This design was run with a modified .lib file in place of the original IHP SG13G2 PDK's. Gate delays, capacitances and power were changed (see the excerpt below), so these are not the results of the original IHP SG13G2. The PDK's .lef, .gds and wire RC files are unchanged.

`config.mk`:
```
export PLATFORM = ihp-sg13g2
export DESIGN_NAME = demux1to8_tdm_flat
export DESIGN_NICKNAME = d
export VERILOG_FILES = /design/src/rtl/demux1to8_tdm_if.sv /design/src/rtl/demux1to8_tdm.sv /design/src/flat_wrapper.sv
export SDC_FILE = /design/constraint.sdc
export NUM_CORES = 1
export LEC_CHECK = 0
export BUFFER_PORTS_ARGS = -buffer_cell sg13g2_buf_2
export CAP_MARGIN = 20
export CORE_MARGIN = 30
export CORE_UTILIZATION = 25
export DETAILED_ROUTE_END_ITERATION = 12
export LIB_FILES = /design/modified/sg13g2_stdcell_typ_1p20V_25C.lib
export PLACE_DENSITY = 0.48
export SLEW_MARGIN = 20
export SYNTH_ARGS = -nofsm -noshare
export SYNTH_HDL_FRONTEND = slang
export SYNTH_SLANG_ARGS = --single-unit
```
`constraint.sdc`:
```
create_clock -name clk -period 2 [get_ports clk]
set_input_delay 0.4 -clock clk [delete_from_list [all_inputs] [get_ports clk]]
set_output_delay 0.4 -clock clk [all_outputs]
set_load 0.02 [all_outputs]
```
`src/rtl/demux1to8_tdm_if.sv`:
```
// Lane/channel bundle for the 8:1 TDM receive block.
// Optional parity port is present only when DEMUX_PARITY_EN is defined.
interface demux1to8_tdm_if #(
    parameter int W = 1
);
    logic [W-1:0] din;
    logic         din_valid;
    logic         frame_start;
    logic [W-1:0] y0, y1, y2, y3, y4, y5, y6, y7;
    logic [2:0]   s;
    logic         locked;
    logic         frame_done;
    logic         sync_err;
`ifdef DEMUX_PARITY_EN
    logic         parity_err;

    modport master (
        output din, din_valid, frame_start,
        input  y0, y1, y2, y3, y4, y5, y6, y7, s, locked, frame_done, sync_err, parity_err
    );
    modport slave (
        input  din, din_valid, frame_start,
        output y0, y1, y2, y3, y4, y5, y6, y7, s, locked, frame_done, sync_err, parity_err
    );
`else
    modport master (
        output din, din_valid, frame_start,
        input  y0, y1, y2, y3, y4, y5, y6, y7, s, locked, frame_done, sync_err
    );
    modport slave (
        input  din, din_valid, frame_start,
        output y0, y1, y2, y3, y4, y5, y6, y7, s, locked, frame_done, sync_err
    );
`endif
endinterface

```
`src/rtl/demux1to8_tdm.sv`:
```
// Receive end of an 8:1 TDM lane: frame alignment, shadow collection and
// once-per-frame parallel update of y0..y7, with re-sync error reporting.
// Macro DEMUX_PARITY_EN adds a 9th slot carrying the XOR of slots 0..7;
// a mismatching frame is discarded and flagged on parity_err.
module demux1to8_tdm #(
    parameter int W = 1
) (
    input  logic            clk,
    input  logic            rst_n,
    demux1to8_tdm_if.slave  bus
);
`ifdef DEMUX_PARITY_EN
    localparam int CW  = 4;
    localparam int NSH = 8;   // slot 8 is checked straight from din
`else
    localparam int CW  = 3;
    localparam int NSH = 7;   // slot 7 goes straight from din to y7
`endif
    localparam logic [CW-1:0] CNT_ONE  = CW'(1);
    localparam logic [CW-1:0] CNT_LAST = CW'(NSH);

    localparam logic [0:0] ST_HUNT   = 1'b0;
    localparam logic [0:0] ST_LOCKED = 1'b1;

    logic [0:0]               r_state;
    logic [CW-1:0]            r_cnt;
    logic [NSH-1:0][W-1:0]    r_shadow;
    logic [7:0][W-1:0]        r_y;
    logic                     r_frame_done;
    logic                     r_sync_err;
    logic                     w_resync;
`ifdef DEMUX_PARITY_EN
    logic                     r_parity_err;
    logic [W-1:0]             w_par;

    // Running XOR of the collected data slots, compared against slot 8.
    always_comb begin
        w_par = '0;
        for (int i = 0; i < 8; i++) w_par = w_par ^ r_shadow[i];
    end
`endif

    // frame_start mid-frame while locked restarts the frame at slot 0.
    assign w_resync = (r_state == ST_LOCKED) && bus.frame_start && (r_cnt != '0);

    // Framing FSM, slot counter, shadow bank and output update.
    always_ff @(posedge clk or negedge rst_n) begin
        if (!rst_n) begin
            r_state      <= ST_HUNT;
            r_cnt        <= '0;
            r_shadow     <= '0;
            r_y          <= '0;
            r_frame_done <= 1'b0;
            r_sync_err   <= 1'b0;
`ifdef DEMUX_PARITY_EN
            r_parity_err <= 1'b0;
`endif
        end else begin
            r_frame_done <= 1'b0;
            r_sync_err   <= 1'b0;
`ifdef DEMUX_PARITY_EN
            r_parity_err <= 1'b0;
`endif
            if (bus.din_valid) begin
                if (r_state == ST_HUNT) begin
                    if (bus.frame_start) begin
                        r_shadow[0] <= bus.din;
                        r_cnt       <= CNT_ONE;
                        r_state     <= ST_LOCKED;
                    end
                end else if (w_resync) begin
                    r_sync_err  <= 1'b1;
                    r_shadow    <= '0;
                    r_shadow[0] <= bus.din;
                    r_cnt       <= CNT_ONE;
                end else if (r_cnt == CNT_LAST) begin
                    r_cnt <= '0;
`ifdef DEMUX_PARITY_EN
                    if (bus.din == w_par) begin
                        r_y          <= r_shadow;
                        r_frame_done <= 1'b1;
                    end else begin
                        r_parity_err <= 1'b1;
                    end
`else
                    r_y          <= {bus.din, r_shadow};
                    r_frame_done <= 1'b1;
`endif
                end else begin
                    for (int i = 0; i < NSH; i++)
                        if (r_cnt == CW'(i)) r_shadow[i] <= bus.din;
                    r_cnt <= r_cnt + CNT_ONE;
                end
            end
        end
    end

    assign bus.y0         = r_y[0];
    assign bus.y1         = r_y[1];
    assign bus.y2         = r_y[2];
    assign bus.y3         = r_y[3];
    assign bus.y4         = r_y[4];
    assign bus.y5         = r_y[5];
    assign bus.y6         = r_y[6];
    assign bus.y7         = r_y[7];
    assign bus.s          = r_cnt[2:0];
    assign bus.locked     = (r_state == ST_LOCKED);
    assign bus.frame_done = r_frame_done;
    assign bus.sync_err   = r_sync_err;
`ifdef DEMUX_PARITY_EN
    assign bus.parity_err = r_parity_err;
`endif
endmodule

```
`src/flat_wrapper.sv`:
```
// flat-port wrapper written by rule: the top's interface ports become plain ports
module demux1to8_tdm_flat 
#(
    parameter int W = 1
)
  (clk, rst_n, bus_din, bus_din_valid, bus_frame_start, bus_y0, bus_y1, bus_y2, bus_y3, bus_y4, bus_y5, bus_y6, bus_y7, bus_s, bus_locked, bus_frame_done, bus_sync_err);
  demux1to8_tdm_if #(.W(W)) bus_i ();
  input  logic clk;
  input  logic rst_n;
  input wire logic [$bits(bus_i.din)-1:0] bus_din;
  input wire logic [$bits(bus_i.din_valid)-1:0] bus_din_valid;
  input wire logic [$bits(bus_i.frame_start)-1:0] bus_frame_start;
  output wire logic [$bits(bus_i.y0)-1:0] bus_y0;
  output wire logic [$bits(bus_i.y1)-1:0] bus_y1;
  output wire logic [$bits(bus_i.y2)-1:0] bus_y2;
  output wire logic [$bits(bus_i.y3)-1:0] bus_y3;
  output wire logic [$bits(bus_i.y4)-1:0] bus_y4;
  output wire logic [$bits(bus_i.y5)-1:0] bus_y5;
  output wire logic [$bits(bus_i.y6)-1:0] bus_y6;
  output wire logic [$bits(bus_i.y7)-1:0] bus_y7;
  output wire logic [$bits(bus_i.s)-1:0] bus_s;
  output wire logic [$bits(bus_i.locked)-1:0] bus_locked;
  output wire logic [$bits(bus_i.frame_done)-1:0] bus_frame_done;
  output wire logic [$bits(bus_i.sync_err)-1:0] bus_sync_err;
  assign bus_i.din = bus_din;
  assign bus_i.din_valid = bus_din_valid;
  assign bus_i.frame_start = bus_frame_start;
  assign bus_y0 = bus_i.y0;
  assign bus_y1 = bus_i.y1;
  assign bus_y2 = bus_i.y2;
  assign bus_y3 = bus_i.y3;
  assign bus_y4 = bus_i.y4;
  assign bus_y5 = bus_i.y5;
  assign bus_y6 = bus_i.y6;
  assign bus_y7 = bus_i.y7;
  assign bus_s = bus_i.s;
  assign bus_locked = bus_i.locked;
  assign bus_frame_done = bus_i.frame_done;
  assign bus_sync_err = bus_i.sync_err;
  demux1to8_tdm #(.W(W)) u_core (.clk(clk), .rst_n(rst_n), .bus(bus_i));
endmodule
```
`ihp-sg13g2_excerpts/config.mk`:
```
# Excerpt of ihp-sg13g2/config.mk
# The design's config.mk overrides what is set with ?=.
export DONT_USE_CELLS += \
sg13g2_lgcp_1 \
sg13g2_sighold \
sg13g2_slgcp_1 \
sg13g2_dfrbp_2
export MIN_ROUTING_LAYER    ?= Metal2
export MAX_ROUTING_LAYER    ?= Metal5
```
`ihp-sg13g2_excerpts/tech.lef`:
```
# Excerpt of ihp-sg13g2/lef/sg13g2_tech.lef
LAYER Metal1
  TYPE ROUTING ;
  DIRECTION HORIZONTAL ;
  PITCH 0.42 ;
  WIDTH 0.16 ;
END Metal1
LAYER Metal2
  TYPE ROUTING ;
  DIRECTION VERTICAL ;
  PITCH 0.48 ;
  WIDTH 0.20 ;
END Metal2
LAYER Metal3
  TYPE ROUTING ;
  DIRECTION HORIZONTAL ;
  PITCH 0.42 ;
  WIDTH 0.20 ;
END Metal3
LAYER Metal4
  TYPE ROUTING ;
  DIRECTION VERTICAL ;
  PITCH 0.48 ;
  WIDTH 0.20 ;
END Metal4
LAYER Metal5
  TYPE ROUTING ;
  DIRECTION HORIZONTAL ;
  PITCH 0.42 ;
  WIDTH 0.20 ;
END Metal5
# Excerpt of ihp-sg13g2/lef/sg13g2_stdcell.lef
SITE CoreSite
  CLASS CORE ;
  SIZE 0.48 BY 3.78 ;
END CoreSite
```
`ihp-sg13g2_excerpts/setRC.tcl`:
```
# Excerpt of ihp-sg13g2/setRC.tcl
# Resistance in kohm and capacitance in pF, per um of wire. Final timing uses extracted values instead.
set_layer_rc -layer Metal2 -resistance 2.53519E-03 -capacitance 1.69121E-04
set_layer_rc -layer Metal3 -resistance 1.54329E-03 -capacitance 1.82832E-04
set_layer_rc -layer Metal4 -resistance 6.31424E-04 -capacitance 1.66454E-04
set_layer_rc -layer Metal5 -resistance 6.84051E-04 -capacitance 8.57431E-05
set_wire_rc -signal -resistance 2.07259E-03 -capacitance 1.73072E-04
set_wire_rc -clock -resistance 2.48603E-03 -capacitance 1.44812E-04
```
`ihp-sg13g2_excerpts/modified/cells.lib`:
```
/* Modified .lib (not the original IHP SG13G2 values) */
/* An excerpt, not the whole library; the values are the modified ones that the flow read. It holds,
   for a selection of cell families, the type with the most instances after synthesis of the first
   run. Some cells of the worst setup path after synthesis of the first run are included. Delay
   tables are given for some arcs of that path, cut to the rows and columns near its slews and
   loads. Of an arc's conditions, only those that set its delay on the path are kept. Further tables
   are examples, with their first few index points only. Other cells, attributes and tables are
   omitted. */
/* /design/modified/sg13g2_stdcell_typ_1p20V_25C.lib (modified) */
library (sg13g2_stdcell_typ_1p20V_25C) {
  delay_model : table_lookup;
  capacitive_load_unit (1,pf);
  leakage_power_unit : "1pW";
  time_unit : "1ns";
  voltage_unit : "1V";
  nom_voltage : 1.2;
  power_lut_template (POWER_7x7ds1) {
    variable_1 : input_transition_time;
    variable_2 : total_output_net_capacitance;
  }
  lu_table_template (TIMING_DELAY_7x7ds1) {
    variable_1 : input_net_transition;
    variable_2 : total_output_net_capacitance;
  }
  power_lut_template (passive_POWER_7x1ds1) {
    variable_1 : input_transition_time;
  }
  cell (sg13g2_a21oi_1) {
    area : 9.072;
    cell_leakage_power : 52.6594;
    pin (Y) {
      direction : "output";
      function : "!((A1*A2)+B1)";
      timing () {
        related_pin : "A1";
        timing_sense : negative_unate;
        timing_type : combinational;
        cell_rise (TIMING_DELAY_7x7ds1) {
          index_1 ("0.0186, 0.0966, 0.174");
          index_2 ("0.001, 0.0234, 0.039");
          values ( \
            "0.0623906, 0.237675, 0.357419", \
            "0.0966216, 0.280845, 0.401153", \
            "0.11536, 0.317141, 0.43898" \
          );
        }
      }
    }
    pin (A1) {
      direction : "input";
      capacitance : 0.00409893;
      rise_capacitance : 0.00406085;
      fall_capacitance : 0.00413701;
    }
    pin (A2) {
      direction : "input";
      capacitance : 0.00414731;
      rise_capacitance : 0.00421032;
      fall_capacitance : 0.0040843;
    }
    pin (B1) {
      direction : "input";
      capacitance : 0.00391447;
      rise_capacitance : 0.00401037;
      fall_capacitance : 0.00381859;
    }
  }
  cell (sg13g2_and3_1) {
    area : 12.7008;
    pin (X) {
      direction : "output";
      function : "(A*B*C)";
      timing () {
        related_pin : "C";
        timing_sense : positive_unate;
        timing_type : combinational;
        cell_rise (TIMING_DELAY_7x7ds1) {
          index_1 ("0.0186, 0.0966, 0.174, 0.3294");
          index_2 ("0.001, 0.0234");
          values ( \
            "0.179161, 0.310284", \
            "0.22968, 0.361939", \
            "0.265835, 0.400632", \
            "0.320995, 0.46099" \
          );
        }
      }
    }
    pin (A) {
      direction : "input";
      capacitance : 0.00352465;
      rise_capacitance : 0.00351475;
      fall_capacitance : 0.00353453;
    }
    pin (B) {
      direction : "input";
      capacitance : 0.00349503;
      rise_capacitance : 0.00355358;
      fall_capacitance : 0.00343648;
    }
    pin (C) {
      direction : "input";
      capacitance : 0.00350625;
      rise_capacitance : 0.00358149;
      fall_capacitance : 0.00343101;
    }
  }
  cell (sg13g2_and4_2) {
    area : 16.3296;
    cell_leakage_power : 171.598;
    pin (X) {
      direction : "output";
      function : "(A*B*C*D)";
      timing () {
        related_pin : "D";
        timing_sense : positive_unate;
        timing_type : combinational;
        cell_rise (TIMING_DELAY_7x7ds1) {
          index_1 ("0.0186, 0.0966");
          index_2 ("0.001, 0.0468");
          values ( \
            "0.292303, 0.464477", \
            "0.342084, 0.514908" \
          );
        }
      }
    }
    pin (A) {
      direction : "input";
      capacitance : 0.0032994;
      rise_capacitance : 0.00328728;
      fall_capacitance : 0.00331154;
    }
    pin (B) {
      direction : "input";
      capacitance : 0.00346469;
      rise_capacitance : 0.00351909;
      fall_capacitance : 0.0034103;
    }
    pin (C) {
      direction : "input";
      capacitance : 0.00346164;
      rise_capacitance : 0.00352892;
      fall_capacitance : 0.00339437;
    }
    pin (D) {
      direction : "input";
      capacitance : 0.00347097;
      rise_capacitance : 0.00355132;
      fall_capacitance : 0.00339061;
    }
  }
  cell (sg13g2_buf_16) {
    area : 45.36;
    pin (X) {
      direction : "output";
      function : "A";
      timing () {
        related_pin : "A";
        timing_sense : positive_unate;
        timing_type : combinational;
        cell_fall (TIMING_DELAY_7x7ds1) {
          index_1 ("0.0186, 0.0966");
          index_2 ("0.001, 0.3744");
          values ( \
            "0.0927907, 0.190453", \
            "0.147231, 0.246795" \
          );
        }
      }
    }
    pin (A) {
      direction : "input";
      capacitance : 0.0175614;
      rise_capacitance : 0.0178559;
      fall_capacitance : 0.0172669;
    }
  }
  cell (sg13g2_buf_8) {
    area : 23.5872;
    cell_leakage_power : 297.857;
    pin (X) {
      direction : "output";
      function : "A";
      timing () {
        related_pin : "A";
        timing_sense : positive_unate;
        timing_type : combinational;
        cell_rise (TIMING_DELAY_7x7ds1) {
          index_1 ("0.0186, 0.0966, 0.174");
          index_2 ("0.001, 0.1872");
          values ( \
            "0.0821295, 0.189205", \
            "0.137707, 0.246512", \
            "0.173866, 0.285556" \
          );
        }
      }
      internal_power () {
        related_pin : "A";
        rise_power (POWER_7x7ds1) {
          index_1 ("0.0186, 0.0966, 0.174");
          index_2 ("0.001, 0.1872");
          values ( \
            "0.0424419, 0.0472959", \
            "0.0416058, 0.0449647", \
            "0.0421283, 0.0442617" \
          );
        }
      }
    }
    pin (A) {
      direction : "input";
      capacitance : 0.00882275;
      rise_capacitance : 0.00897012;
      fall_capacitance : 0.0086754;
    }
  }
  cell (sg13g2_dfrbpq_1) {
    area : 48.9888;
    cell_leakage_power : 239.943;
    pin (Q) {
      direction : "output";
      function : "IQ";
      timing () {
        related_pin : "CLK";
        timing_sense : non_unate;
        timing_type : rising_edge;
        cell_rise (TIMING_DELAY_7x7ds1) {
          index_1 ("0.0186, 0.0966, 0.174");
          index_2 ("0.001, 0.0234");
          values ( \
            "0.164128, 0.232634", \
            "0.203577, 0.272687", \
            "0.23053, 0.299513" \
          );
        }
      }
    }
    pin (CLK) {
      direction : "input";
      capacitance : 0.00290816;
      rise_capacitance : 0.00311782;
      fall_capacitance : 0.00266357;
      internal_power () {
        rise_power (passive_POWER_7x1ds1) {
          index_1 ("0.0186, 0.0966, 0.174");
          values ( \
            "0.0199947, 0.0192955, 0.0193433" \
          );
        }
      }
    }
    pin (D) {
      direction : "input";
      capacitance : 0.0014906;
      rise_capacitance : 0.00148001;
      fall_capacitance : 0.00150121;
    }
    pin (RESET_B) {
      direction : "input";
      capacitance : 0.00534099;
      rise_capacitance : 0.00535142;
      fall_capacitance : 0.0053323;
    }
    ff (IQ,IQN) {
      clear : "RESET_B'";
      clocked_on : "CLK";
      next_state : "D";
    }
  }
  cell (sg13g2_inv_1) {
    area : 5.4432;
    cell_leakage_power : 45.9923;
    pin (Y) {
      direction : "output";
      function : "!(A)";
    }
    pin (A) {
      direction : "input";
      capacitance : 0.00326889;
      rise_capacitance : 0.00332789;
      fall_capacitance : 0.00320991;
    }
  }
  cell (sg13g2_inv_8) {
    area : 18.144;
    pin (Y) {
      direction : "output";
      function : "!(A)";
      timing () {
        related_pin : "A";
        timing_sense : negative_unate;
        timing_type : combinational;
        cell_rise (TIMING_DELAY_7x7ds1) {
          index_1 ("0.0186, 0.0966, 0.174");
          index_2 ("0.001, 0.1872, 0.312");
          values ( \
            "0.0150252, 0.0778577, 0.117834", \
            "0.0276456, 0.116854, 0.158447", \
            "0.033675, 0.14781, 0.194234" \
          );
        }
      }
    }
    pin (A) {
      direction : "input";
      capacitance : 0.0255938;
      rise_capacitance : 0.0260514;
      fall_capacitance : 0.0251362;
    }
  }
  cell (sg13g2_mux2_1) {
    area : 18.144;
    cell_leakage_power : 120.706;
    pin (X) {
      direction : "output";
      function : "(!S*A0)+(S*A1)";
      timing () {
        related_pin : "S";
        timing_sense : negative_unate;
        timing_type : combinational;
        when : "(A0 * !A1)";
        cell_fall (TIMING_DELAY_7x7ds1) {
          index_1 ("0.0186, 0.0966");
          index_2 ("0.001, 0.0234");
          values ( \
            "0.178803, 0.264042", \
            "0.22187, 0.307016" \
          );
        }
      }
      internal_power () {
        related_pin : "S";
        rise_power (POWER_7x7ds1) {
          index_1 ("0.0186, 0.0966");
          index_2 ("0.001, 0.0234");
          values ( \
            "0.0169736, 0.0176853", \
            "0.0168028, 0.0174784" \
          );
        }
      }
    }
    pin (A0) {
      direction : "input";
      capacitance : 0.00378155;
      rise_capacitance : 0.00383929;
      fall_capacitance : 0.00372379;
    }
    pin (A1) {
      direction : "input";
      capacitance : 0.00392307;
      rise_capacitance : 0.00398058;
      fall_capacitance : 0.00386556;
    }
    pin (S) {
      direction : "input";
      capacitance : 0.00686842;
      rise_capacitance : 0.00693136;
      fall_capacitance : 0.00680548;
    }
  }
  cell (sg13g2_nand2_1) {
    area : 7.2576;
    cell_leakage_power : 72.3086;
    pin (Y) {
      direction : "output";
      function : "!(A*B)";
      timing () {
        related_pin : "A";
        timing_sense : negative_unate;
        timing_type : combinational;
        cell_rise (TIMING_DELAY_7x7ds1) {
          index_1 ("0.0186, 0.0966");
          index_2 ("0.001, 0.0234");
          values ( \
            "0.0304421, 0.116393", \
            "0.0585655, 0.173547" \
          );
        }
      }
    }
    pin (A) {
      direction : "input";
      capacitance : 0.00291479;
      rise_capacitance : 0.00295692;
      fall_capacitance : 0.00287266;
    }
    pin (B) {
      direction : "input";
      capacitance : 0.0030079;
      rise_capacitance : 0.00312699;
      fall_capacitance : 0.0028888;
    }
  }
  cell (sg13g2_nor3_1) {
    area : 9.072;
    cell_leakage_power : 54.1979;
    pin (Y) {
      direction : "output";
      function : "!(A+B+C)";
      timing () {
        related_pin : "A";
        timing_sense : negative_unate;
        timing_type : combinational;
        cell_rise (TIMING_DELAY_7x7ds1) {
          index_1 ("0.0186, 0.0966, 0.174");
          index_2 ("0.001, 0.0234");
          values ( \
            "0.128968, 0.463011", \
            "0.171931, 0.509013", \
            "0.198023, 0.545467" \
          );
        }
      }
    }
    pin (A) {
      direction : "input";
      capacitance : 0.00415515;
      rise_capacitance : 0.00409878;
      fall_capacitance : 0.00421151;
    }
    pin (B) {
      direction : "input";
      capacitance : 0.00417072;
      rise_capacitance : 0.00415746;
      fall_capacitance : 0.00418399;
    }
    pin (C) {
      direction : "input";
      capacitance : 0.00400029;
      rise_capacitance : 0.00410713;
      fall_capacitance : 0.00389345;
    }
  }
  cell (sg13g2_o21ai_1) {
    area : 9.072;
    cell_leakage_power : 107.644;
    pin (Y) {
      direction : "output";
      function : "!((A1+A2)*B1)";
      timing () {
        related_pin : "A1";
        timing_sense : negative_unate;
        timing_type : combinational;
        cell_rise (TIMING_DELAY_7x7ds1) {
          index_1 ("0.0186, 0.0966, 0.174");
          index_2 ("0.001, 0.0234, 0.039");
          values ( \
            "0.0735256, 0.24599, 0.364082", \
            "0.104883, 0.281635, 0.400039", \
            "0.125272, 0.312142, 0.430979" \
          );
        }
      }
    }
    pin (A1) {
      direction : "input";
      capacitance : 0.00421444;
      rise_capacitance : 0.00433023;
      fall_capacitance : 0.00409865;
    }
    pin (A2) {
      direction : "input";
      capacitance : 0.00417575;
      rise_capacitance : 0.00440942;
      fall_capacitance : 0.00394207;
    }
    pin (B1) {
      direction : "input";
      capacitance : 0.00401204;
      rise_capacitance : 0.00412453;
      fall_capacitance : 0.00389955;
    }
  }
}
```
# results with the modified .lib
======== Word level (Yosys, flattened, before mapping) ========
Index checks and enable logic that the tools add are counted.
storage, ports and cells
  output and inout bits ................... 14
  register bits after elaboration ......... 21
  word-level logic and storage cells ...... 75
  input port bits ......................... 5
operators by class
  muxes and demuxes ....................... 24
  eq/ne operators ......................... 10
  $add $sub $neg .......................... 1
  reduce and logical (&&, ||, !) cells .... 20
  bitwise gates (word level) .............. 1
operator list
  cell                 count
  $reduce_and 4->1     8
  $mux 1               18
  $mux 7               2
  $reduce_bool 2->1    7
  $eq 3x3->1 const B   4
  $mux 3               4
  $eq 3x2->1 const B   2
  $ne 3x3->1 const B   2
  $add 3x1->3 const B  1
  $eq 3x1->1 const B   1
  $logic_not 3->1      1
  $reduce_bool 3->1    1
  $logic_and 1x1->1    2
  $ne 2x1->1 const B   1
  $reduce_and 2->1     1
  $not 1->1            1

======== Longest topological paths before layout ========
Gate-level depths: netlist of the first run.
  depth after elaboration ................. 5
  depth in mapped cells ................... 6
  mapped depth without buffers ............ 4

======== Worst setup path after synthesis of the first run ========
OpenSTA, ideal clock, no wires.
  path kind ............................... input to register
  from .................................... input bus_frame_start
  to ...................................... register u_core.r_y, in the netlist u_core.bus.y0
  setup slack ............................. 355 ps
  required time ........................... 1868 ps
  path buffers ............................ 2
  setup time .............................. 132 ps
  arrival ................................. 1513 ps
  stages on the path ...................... 6
  cell sequence ........................... buf_16 inv_8 and4_2 and3_1 buf_8 mux2_1
between the ends
  cells in the longest elaborated chain, start to end .. 4
RTL lines
  item                            line                 text
  start: declaration              flat_wrapper.sv:12   input wire logic [$bits(bus_i.frame_start)-1:0] bus_frame_start;
  $logic_and 1x1->1 (2 in a row)  demux1to8_tdm.sv:44  assign w_resync = (r_state == ST_LOCKED) && bus.frame_start && (r_cnt != '0);
  $not 1->1 (no line)             --
  $reduce_and 4->1 (no line)      --
  end signal: assignment          demux1to8_tdm.sv:86  r_y <= {bus.din, r_shadow};
  end: declaration                demux1to8_tdm.sv:28  logic [7:0][W-1:0] r_y;
No other way between the ends.
A chain may end at the register's enable or synchronous reset.

======== Worst setup path after layout of the first run ========
  from .................................... input bus_frame_start
  to ...................................... register u_core.r_y, in the netlist u_core.bus.y4
Same word-level chain as after synthesis.

======== Cells and area after synthesis of the first run, for the excerpt's cell types ========
instances and area
  cell type        count  area (µm²)
  dfrbpq_1         21     1028.8
  mux2_1           14     254.0
  o21ai_1          10     90.7
  a21oi_1          7      63.5
  nand2_1          5      36.3
  buf_8            4      94.3
  inv_1            4      21.8
  nor3_1           3      27.2
  buf_16           1      45.4
  inv_8            1      18.1
  and4_2           1      16.3
  and3_1           1      12.7
  other types (7)  12     136.1
  total            84     1845.2

======== Cell delays on the worst setup path before layout of the first run ========
OpenSTA, ideal clock, no wires.
start of the path
  path kind ............................... input to register
  input arrival ........................... 0.4000 ns
arcs
  cell type  timing arc  transitions  input transition (ns)  fanout  load capacitance (pF)  arc delay (ns)  arrival at the output (ns)
  buf_16     A->X        fall->fall   0.0000                 9       0.0547                 0.0938          0.4938
  inv_8      A->Y        fall->rise   0.0376                 6       0.0242                 0.0267          0.5205
  and4_2     D->X        rise->rise   0.0215                 3       0.0115                 0.3335          0.8540
  and3_1     C->X        rise->rise   0.1019                 1       0.0090                 0.2793          1.1333
  buf_8      A->X        rise->rise   0.1028                 9       0.0569                 0.1733          1.3066
  mux2_1     S->X        rise->fall   0.0655                 1       0.0015                 0.2066          1.5133
end of the path
  arrival ................................. 1.5133 ns
  required time ........................... 1.8682 ns
  setup slack ............................. 0.3549 ns

# results with the modified .lib
==> results.md, run 1 <==
* DRT iter0 DRCs at 41
* Initial Utilization at roughly a quarter
* Residual DRC at 0
* Drt total wl at 3120 µm
* Commonest non-fill, non-tap cells in the layout: dfrbpq_1, buf_2, mux2_1
* Die X at roughly 150 µm
* Routed len/inst at around 28 µm
* Syn. warnings at 1
* Post-synthesis register bit count at 21
* Crit path DAT at 1.75 ns
* First-pass GRT wire length at about 4800 µm
* # hold bufs at CTS at 0
* GP Congestion at about 0.49
* Max-slew headroom at a little over four fifths
* Run status: finished, final reports clean
* CP Capture Type: register
* Slowest stage delay, CP at approximately 0.4 ns
* Post-route insts no fill at about 110
* Vias/cell at slightly above 6
* Setup_tns at 0 ns
* Final hold viol count at 0
* Final Cell Area at a little over 0.002 mm²
* Post-synth top area cell: dfrbpq_1
* Row Count at 22
* Remaining antenna violation count at 0
* Hold Startpoint: u_core.r_shadow[0]$_DFFE_PN0P_
* Postcts setup bufs at 0
* Synth Cell Area at between 0.0015 and 0.002 mm²
* Fmax at 0.635 GHz
* GR Util All Layers at 2.12%
* ANT cells at 0
* Fillers at around 490
* Syn Nets at between 80 and 90
* GR Overflow Total at 0
* Clock skew at ~0.0066 ns
* Die Y-Extent at roughly 150 µm
* Clk Latency, worst-skew pair at around 0.30 ns
* Syn_area_per_cell at approximately 22 µm²
* Synth cell types at 19
* CP max FO at 7
* Clock Sink Count at 21
* Utilization after layout at between 20% and 30%
* Placed cells at approximately 110
* Final Slew Violations at 0
* HP Class: reg -> reg
* CTS HTree Levels at 2
* Maxcap violations at 0
* CP Launch Type: input pin
* Worst path cell trace: buf_2 > inv_8 > and4_2 > and3_1 > buf_8 > mux2_1
* Actual slew at the worst max-slew pin at approximately 0.40 ns
* Period utilisation layout at a little under 80%
* Reg area at about 0.0010 mm²
* R2R Path End: u_core.bus.y4$_DFFE_PN0P_
* Clk Tree Root Cell: buf_4
* Power Total at approximately 1.9 mW
* Maximum root-to-sink buffer count at 2
* Vias at just under 700
* CP required at between 2 and 2.5 ns
* Top post-synthesis cells by area: dfrbpq_1, mux2_1, buf_8
* Count of buffers from port buffering at 18
* VDD IR max at approximately 4300 µV
* Full die area at 0.0213 mm²
* Commonest non-fill, non-tap cell in the layout: dfrbpq_1
* Share of the synthesized area in the top cell type at 55.8%
* Largest net degree at the start of global routing at 9
* Worst reg-to-reg path cell count at 4
* Hold Path Stages at 2
* I/O pins at 19
* R2r startpoint: u_core.bus.s[0]$_DFFE_PN0P_
* Cells after Synth at 84
* Share of layout cells above drive strength 1 at 23.9%
* Clock slew at reported path FFs at around 0.07 ns
* Fin crit period at 1.57 ns
* Area after DPL at slightly below 0.002 mm²
* Final setup viols at 0
* CP max stage cell: and3_1
* # resized after CTS at 0
* Nets at around 120
* Vias in the first global route at approximately 700
* Multi-input logic area at 622 µm²
* Power Density at approximately 950 mW/mm²
* Detailed Place HPWL at 2440 µm
* Initial antenna violation count at 0
* Reg-to-reg setup timing slack at between 0.4 and 0.5 ns
* Leak at 265 nW
* Post-synthesis sequential area ratio at between 50% and 60%
* RSZ-0062 raised after global routing: false
* Crit path kind: in -> reg
* Pre-Repair DR Iteration Count at 4
* TritonCTS buffer count at 5
* Max-fanout violation count at 0
* Core Region at roughly 0.0071 mm²
* Synth-to-layout area growth at 9.73%
* CTS tree: done
* Hold Path Sink: u_core.r_shadow[0]$_DFFE_PN0P_
* N_taps at 0
-- report_power, final --
| part | switching (mW) | internal (mW) |
|---|---|---|
| Clock | 0.0986 | 0.112 |
| Sequential | 0.0544 | 1.33 |
| Combinational | 0.140 | 0.191 |
| Total | 0.293 | 1.63 |
-- worst max-delay path, delay by kind of cell --
kind                   cells  cell delay [ns]
buffers and inverters      3             0.39
AND/OR/NAND/NOR            2             0.74
multiplexers               1             0.22
-- Yosys cell counts --
cell type  instances
o21ai_1           10
inv_1              4
and2_2             1
buf_8              4
dfrbpq_1          21
and4_2             1
nor3_1             3
nand3b_1           1
a21o_1             3
buf_16             1
nand3_1            4
inv_8              1
mux2_1            14
a21oi_1            7
and2_1             1
and3_1             1
nand2_1            5
a221oi_1           1
buf_4              1
-- flip-flops by register name, summed over array words and instances (netlist names) --
register	flops
u_core.bus.y1	1
u_core.bus.y5	1
u_core.bus.frame_done	1
u_core.r_shadow	7
u_core.bus.y4	1
u_core.bus.y3	1
u_core.bus.y2	1
u_core.bus.y6	1
u_core.bus.s	3
u_core.bus.y7	1
u_core.bus.sync_err	1
u_core.bus.y0	1
u_core.bus.locked	1
-- kinds of logic after synthesis --
| logic type | count (synthesis) | share of synthesized area (%) |
|---|---|---|
| and+or+nand+nor | 17 | 8.75 |
| buffers and inverters | 11 | 10.5 |
| DFF | 21 | 55.8 |
| AOI/OAI and AO/OA | 21 | 11.2 |
| muxes | 14 | 13.8 |
-- worst max-delay path by stage --
stage | startpoint | endpoint | cells after the start
floorplan | bus_frame_start | u_core.bus.y0$_DFFE_PN0P_ | 6
global placement | bus_frame_start | u_core.bus.y4$_DFFE_PN0P_ | 6
detailed placement | bus_frame_start | u_core.bus.y4$_DFFE_PN0P_ | 6
CTS | bus_frame_start | u_core.bus.y4$_DFFE_PN0P_ | 6
global route | u_core.bus.s[1]$_DFFE_PN0P_ | u_core.r_shadow[2]$_DFFE_PN0P_ | 4
finish | bus_frame_start | u_core.bus.y4$_DFFE_PN0P_ | 6
-- layer usage --
metal / vias up / wire, µm / part of all wire (%) / global-route usage, %
Metal1: 370 / - / - / -
Metal2: 308 / 1600 / 51 / 5.22
Metal3: 18 / 1440 / 46 / 3.44
Metal4: 0 / 78 / 2.5 / 0
Metal5: - / 0 / 0 / 0
-- final cells by class --
cell class	instances	share of cell area, %
Sequential cell	21	50.8
Multi-Input combinational cell	52	30.7
Timing Repair Buffer	27	12.1
Clock buffer	5	3.58
Inverter	5	1.97
Clock inverter	3	0.806
-- per-stage QoR --
stage          setup slack (ns)  hold slack [ns]
5_1_grt                   0.352            0.344
2_1_floorplan             0.355            0.301
4_1_cts                   0.428            0.339
6_report                  0.425            0.337
3_5_place_dp              0.115            0.319
3_3_place_gp              0.141            0.318
(Power assumes the default switching activity.)
==> run 2, diff against run 1 <==
ABC_AREA = 1   (was unset)
clock period = 1.5 ns   (was 2 ns; I/O delays follow)
# results with the modified .lib
==> results.md, run 2 <==
* HP Class: in -> reg
* Synth Flop Type: dfrbpq_1
* Reg-to-reg setup timing slack at 0.20 ns (-0.27 ns)
* CP Launch Type: register
* Fillers at 502 (+3.5%)
* Post-synth top area cell: dfrbpq_1
* Post-synthesis sequential area ratio at 56.7% (+0.95 points)
* Vias in the first global route at 857 (+24%)
* ANT cells at 0 (unchanged)
* Hold Path Stages at 3 (+1)
* Commonest non-fill, non-tap cell in the layout: nand2_1
* Clk Tree Root Cell: buf_4
* Post-route insts no fill at 154 (+36%)
* Top reg by flops: u_core.r_shadow
* Max-fanout violation count at 0 (unchanged)
* Clock skew at 0.00671 ns (+0.0000978 ns)
* Final Slew Violations at 0 (unchanged)
* CTS HTree Levels at 2 (unchanged)
* Max FFs per register at 7 (unchanged)
* Share of the synthesized area in the top cell type at 56.7% (+0.95 points)
* Placed cells at 146 (+39%)
* Max-slew headroom at 93.1% (+8.9 points)
* Syn_area_per_cell at 14.9 µm² (-32%)
* Initial Utilization at 25.8% (-0.14 points)
* DR WL Metal4 at 13 µm (-83%)
* GP Congestion at 0.486 (-1.2%)
* Detailed Place HPWL at 2620 µm (+7.2%)
* Crit path kind: reg -> reg
* Maximum root-to-sink buffer count at 2 (unchanged)
* Maxcap violations at 0 (unchanged)
* Power Density at 1050 mW/mm² (+10%)
* Fin crit period at 1.30 ns
* R2R Path End: u_core.bus.y7$_DFFE_PN0P_
* DR WL Metal3 at 1450 µm (+0.35%)
* Vias at 816 (+17%)
* Top-count cell post-synth: nand2_1
* GR Overflow Total at 0 (unchanged)
* TritonCTS buffer count at 5 (unchanged)
* Residual DRC at 0 (unchanged)
* Pre-Repair DR Iteration Count at 4 (unchanged)
* # hold bufs at CTS at 0 (unchanged)
* N_taps at 0 (unchanged)
* CTS tree: done
* Clock slew at reported path FFs at 0.07 ns (about the same)
* Row Count at 22 (unchanged)
* Post-placement worst setup slack at 0.117 ns (+0.00189 ns)
* Setup_tns at 0 ns (unchanged)
* I/O pins at 19 (unchanged)
* Run status: finished, final reports clean
* Synth Cell Area at 0.00181 mm² (-1.7%)
* R2r startpoint: u_core.bus.s[0]$_DFFE_PN0P_
* GR Util All Layers at 2.26% (+0.15 points)
* CP required at 1.66 ns (-0.51 ns)
* Highest Signal Layer: Metal4
* Nets at 158 (+35%)
* Leak at 253 nW (-4.5%)
* Synth top cells by count: nand2_1, dfrbpq_1, inv_1, o21ai_1, nand3_1
* Worst reg-to-reg path cell count at 7 (+3)
* DRT iter0 DRCs at 24 (-41%)
* Hold Path Sink: u_core.bus.sync_err$_DFF_PN0_
* Fmax at 0.766 GHz
* Top post-synthesis cells by area: dfrbpq_1, nand2_1, o21ai_1
* Post-synthesis register bit count at 21 (unchanged)
* Die X at 145 µm (-0.49%)
* Hold Startpoint: bus_din_valid
* Vias/cell at 5.30 (-14%)
* RSZ-0062 raised after global routing: false
* Remaining antenna violation count at 0 (unchanged)
* Routed len/inst at 21.5 µm (-22%)
* Actual slew at the worst max-slew pin at 0.174 ns (-0.223 ns)
* Full die area at 0.0211 mm² (-0.98%)
* Syn. warnings at 1 (unchanged)
* Largest net degree at the start of global routing at 9 (unchanged)
* Clk Latency, worst-skew pair at 0.30 ns (about the same)
* Metal2 WL at 1840 µm (+15%)
* Worst setup margin at 0.195 ns (-0.230 ns)
* Final hold viol count at 0 (unchanged)
* Cells after Synth at 122 (+45%)
* Syn Nets at 127 (+43%)
* Final setup viols at 0 (unchanged)
* Crit path DAT at 1.46 ns (-0.29 ns)
* Die Y-Extent at 145 µm (-0.49%)
* Drt total wl at 3300 µm (+5.8%)
* Synth cell types at 14 (-5)
* Core Region at 0.00703 mm² (-1.1%)
* Initial antenna violation count at 0 (unchanged)
* CP max FO at 7 (unchanged)
* Synth-to-layout area growth at 17.0%
* First-pass GRT wire length at 5220 µm (+9.8%)
* Count of buffers from port buffering at 18 (unchanged)
* Clock Sink Count at 21 (unchanged)
* VDD IR max at 3900 µV (-9.3%)
* CP Capture Type: register
* Share of layout cells above drive strength 1 at 21.4% (-2.5 points)
* Commonest non-fill, non-tap cells in the layout: nand2_1, inv_1, buf_2
* Period utilisation layout at between 80% and 90%
[run 2: worst max path at each step]
| stage | start | end | cells past startpoint |
|---|---|---|---|
| after global placement | bus_frame_start | u_core.r_shadow[3]$_DFFE_PN0P_ | 9 |
| after detailed placement | bus_din_valid | u_core.r_shadow[2]$_DFFE_PN0P_ | 8 |
| after global routing | u_core.bus.s[0]$_DFFE_PN0P_ | u_core.bus.y7$_DFFE_PN0P_ | 8 |
| after CTS | u_core.bus.s[0]$_DFFE_PN0P_ | u_core.r_shadow[2]$_DFFE_PN0P_ | 8 |
| after floorplan | u_core.bus.locked$_DFFE_PN0P_ | u_core.bus.y1$_DFFE_PN0P_ | 8 |
| final | u_core.bus.s[0]$_DFFE_PN0P_ | u_core.bus.y7$_DFFE_PN0P_ | 7 |
[run 2: critical path: stages (launching register included)]
cell,delay [ns]
dfrbpq_1,0.30
nand2_1,0.20
inv_1,0.08
nand3_1,0.11
inv_1,0.05
nand2_2,0.13
buf_4,0.20
o21ai_1,0.10
[run 2: power by group]
part | switching [mW] | internal, mW
Combinational | 0.160 | 0.137
Clock | 0.139 | 0.149
Sequential | 0.0439 | 1.59
Total | 0.342 | 1.88
[run 2: metrics by stage]
stage | hold slack, ns | utilization [%] | cell area, µm² | power [mW]
2_1_floorplan | 0.297 | - | 1810 | 1.86
3_3_place_gp | 0.309 | 28.9 | 2030 | 1.97
3_5_place_dp | 0.313 | 28.9 | 2030 | 1.97
4_1_cts | 0.224 | 30.2 | 2120 | 2.24
5_1_grt | 0.223 | 30.2 | 2120 | 2.29
6_report | 0.235 | 30.2 | 2120 | 2.22
[run 2: cell type report]
| cell class | instances | area (µm²) | share of cell area [%] |
|---|---|---|---|
| flip-flops and latches | 21 | 1030 | 48.5 |
| inverters | 23 | 132 | 6.24 |
| multi-input cells | 75 | 622 | 29.3 |
| clock inverters | 3 | 16.3 | 0.769 |
| clock buffers | 5 | 72.6 | 3.42 |
| repair buffers | 27 | 250 | 11.8 |
[run 2: kinds of logic (layout without fill, tap and decap cells)]
group           after synthesis  count (layout)  synth area share [%]
compound gates               15              15                  7.50
xor+xnor                      1               1                 0.800
buf+inv                      26              58                  9.00
flops                        21              21                  56.7
simple gates                 59              59                  26.0
[run 2: repair_timing]
action	4_1_cts	5_1_grt
setup buffers	0	0
endpoints found under the hold margin	0	0
setup endpoints to repair	0	1
resized for setup	0	1
[run 2: layer usage]
| metal | GRT usage (%) | vias to the layer above |
|---|---|---|
| Metal2 | 5.67 | 347 |
| Metal5 | 0 | - |
| Metal3 | 3.62 | 4 |
| Metal1 | - | 465 |
| Metal4 | 0 | 0 |
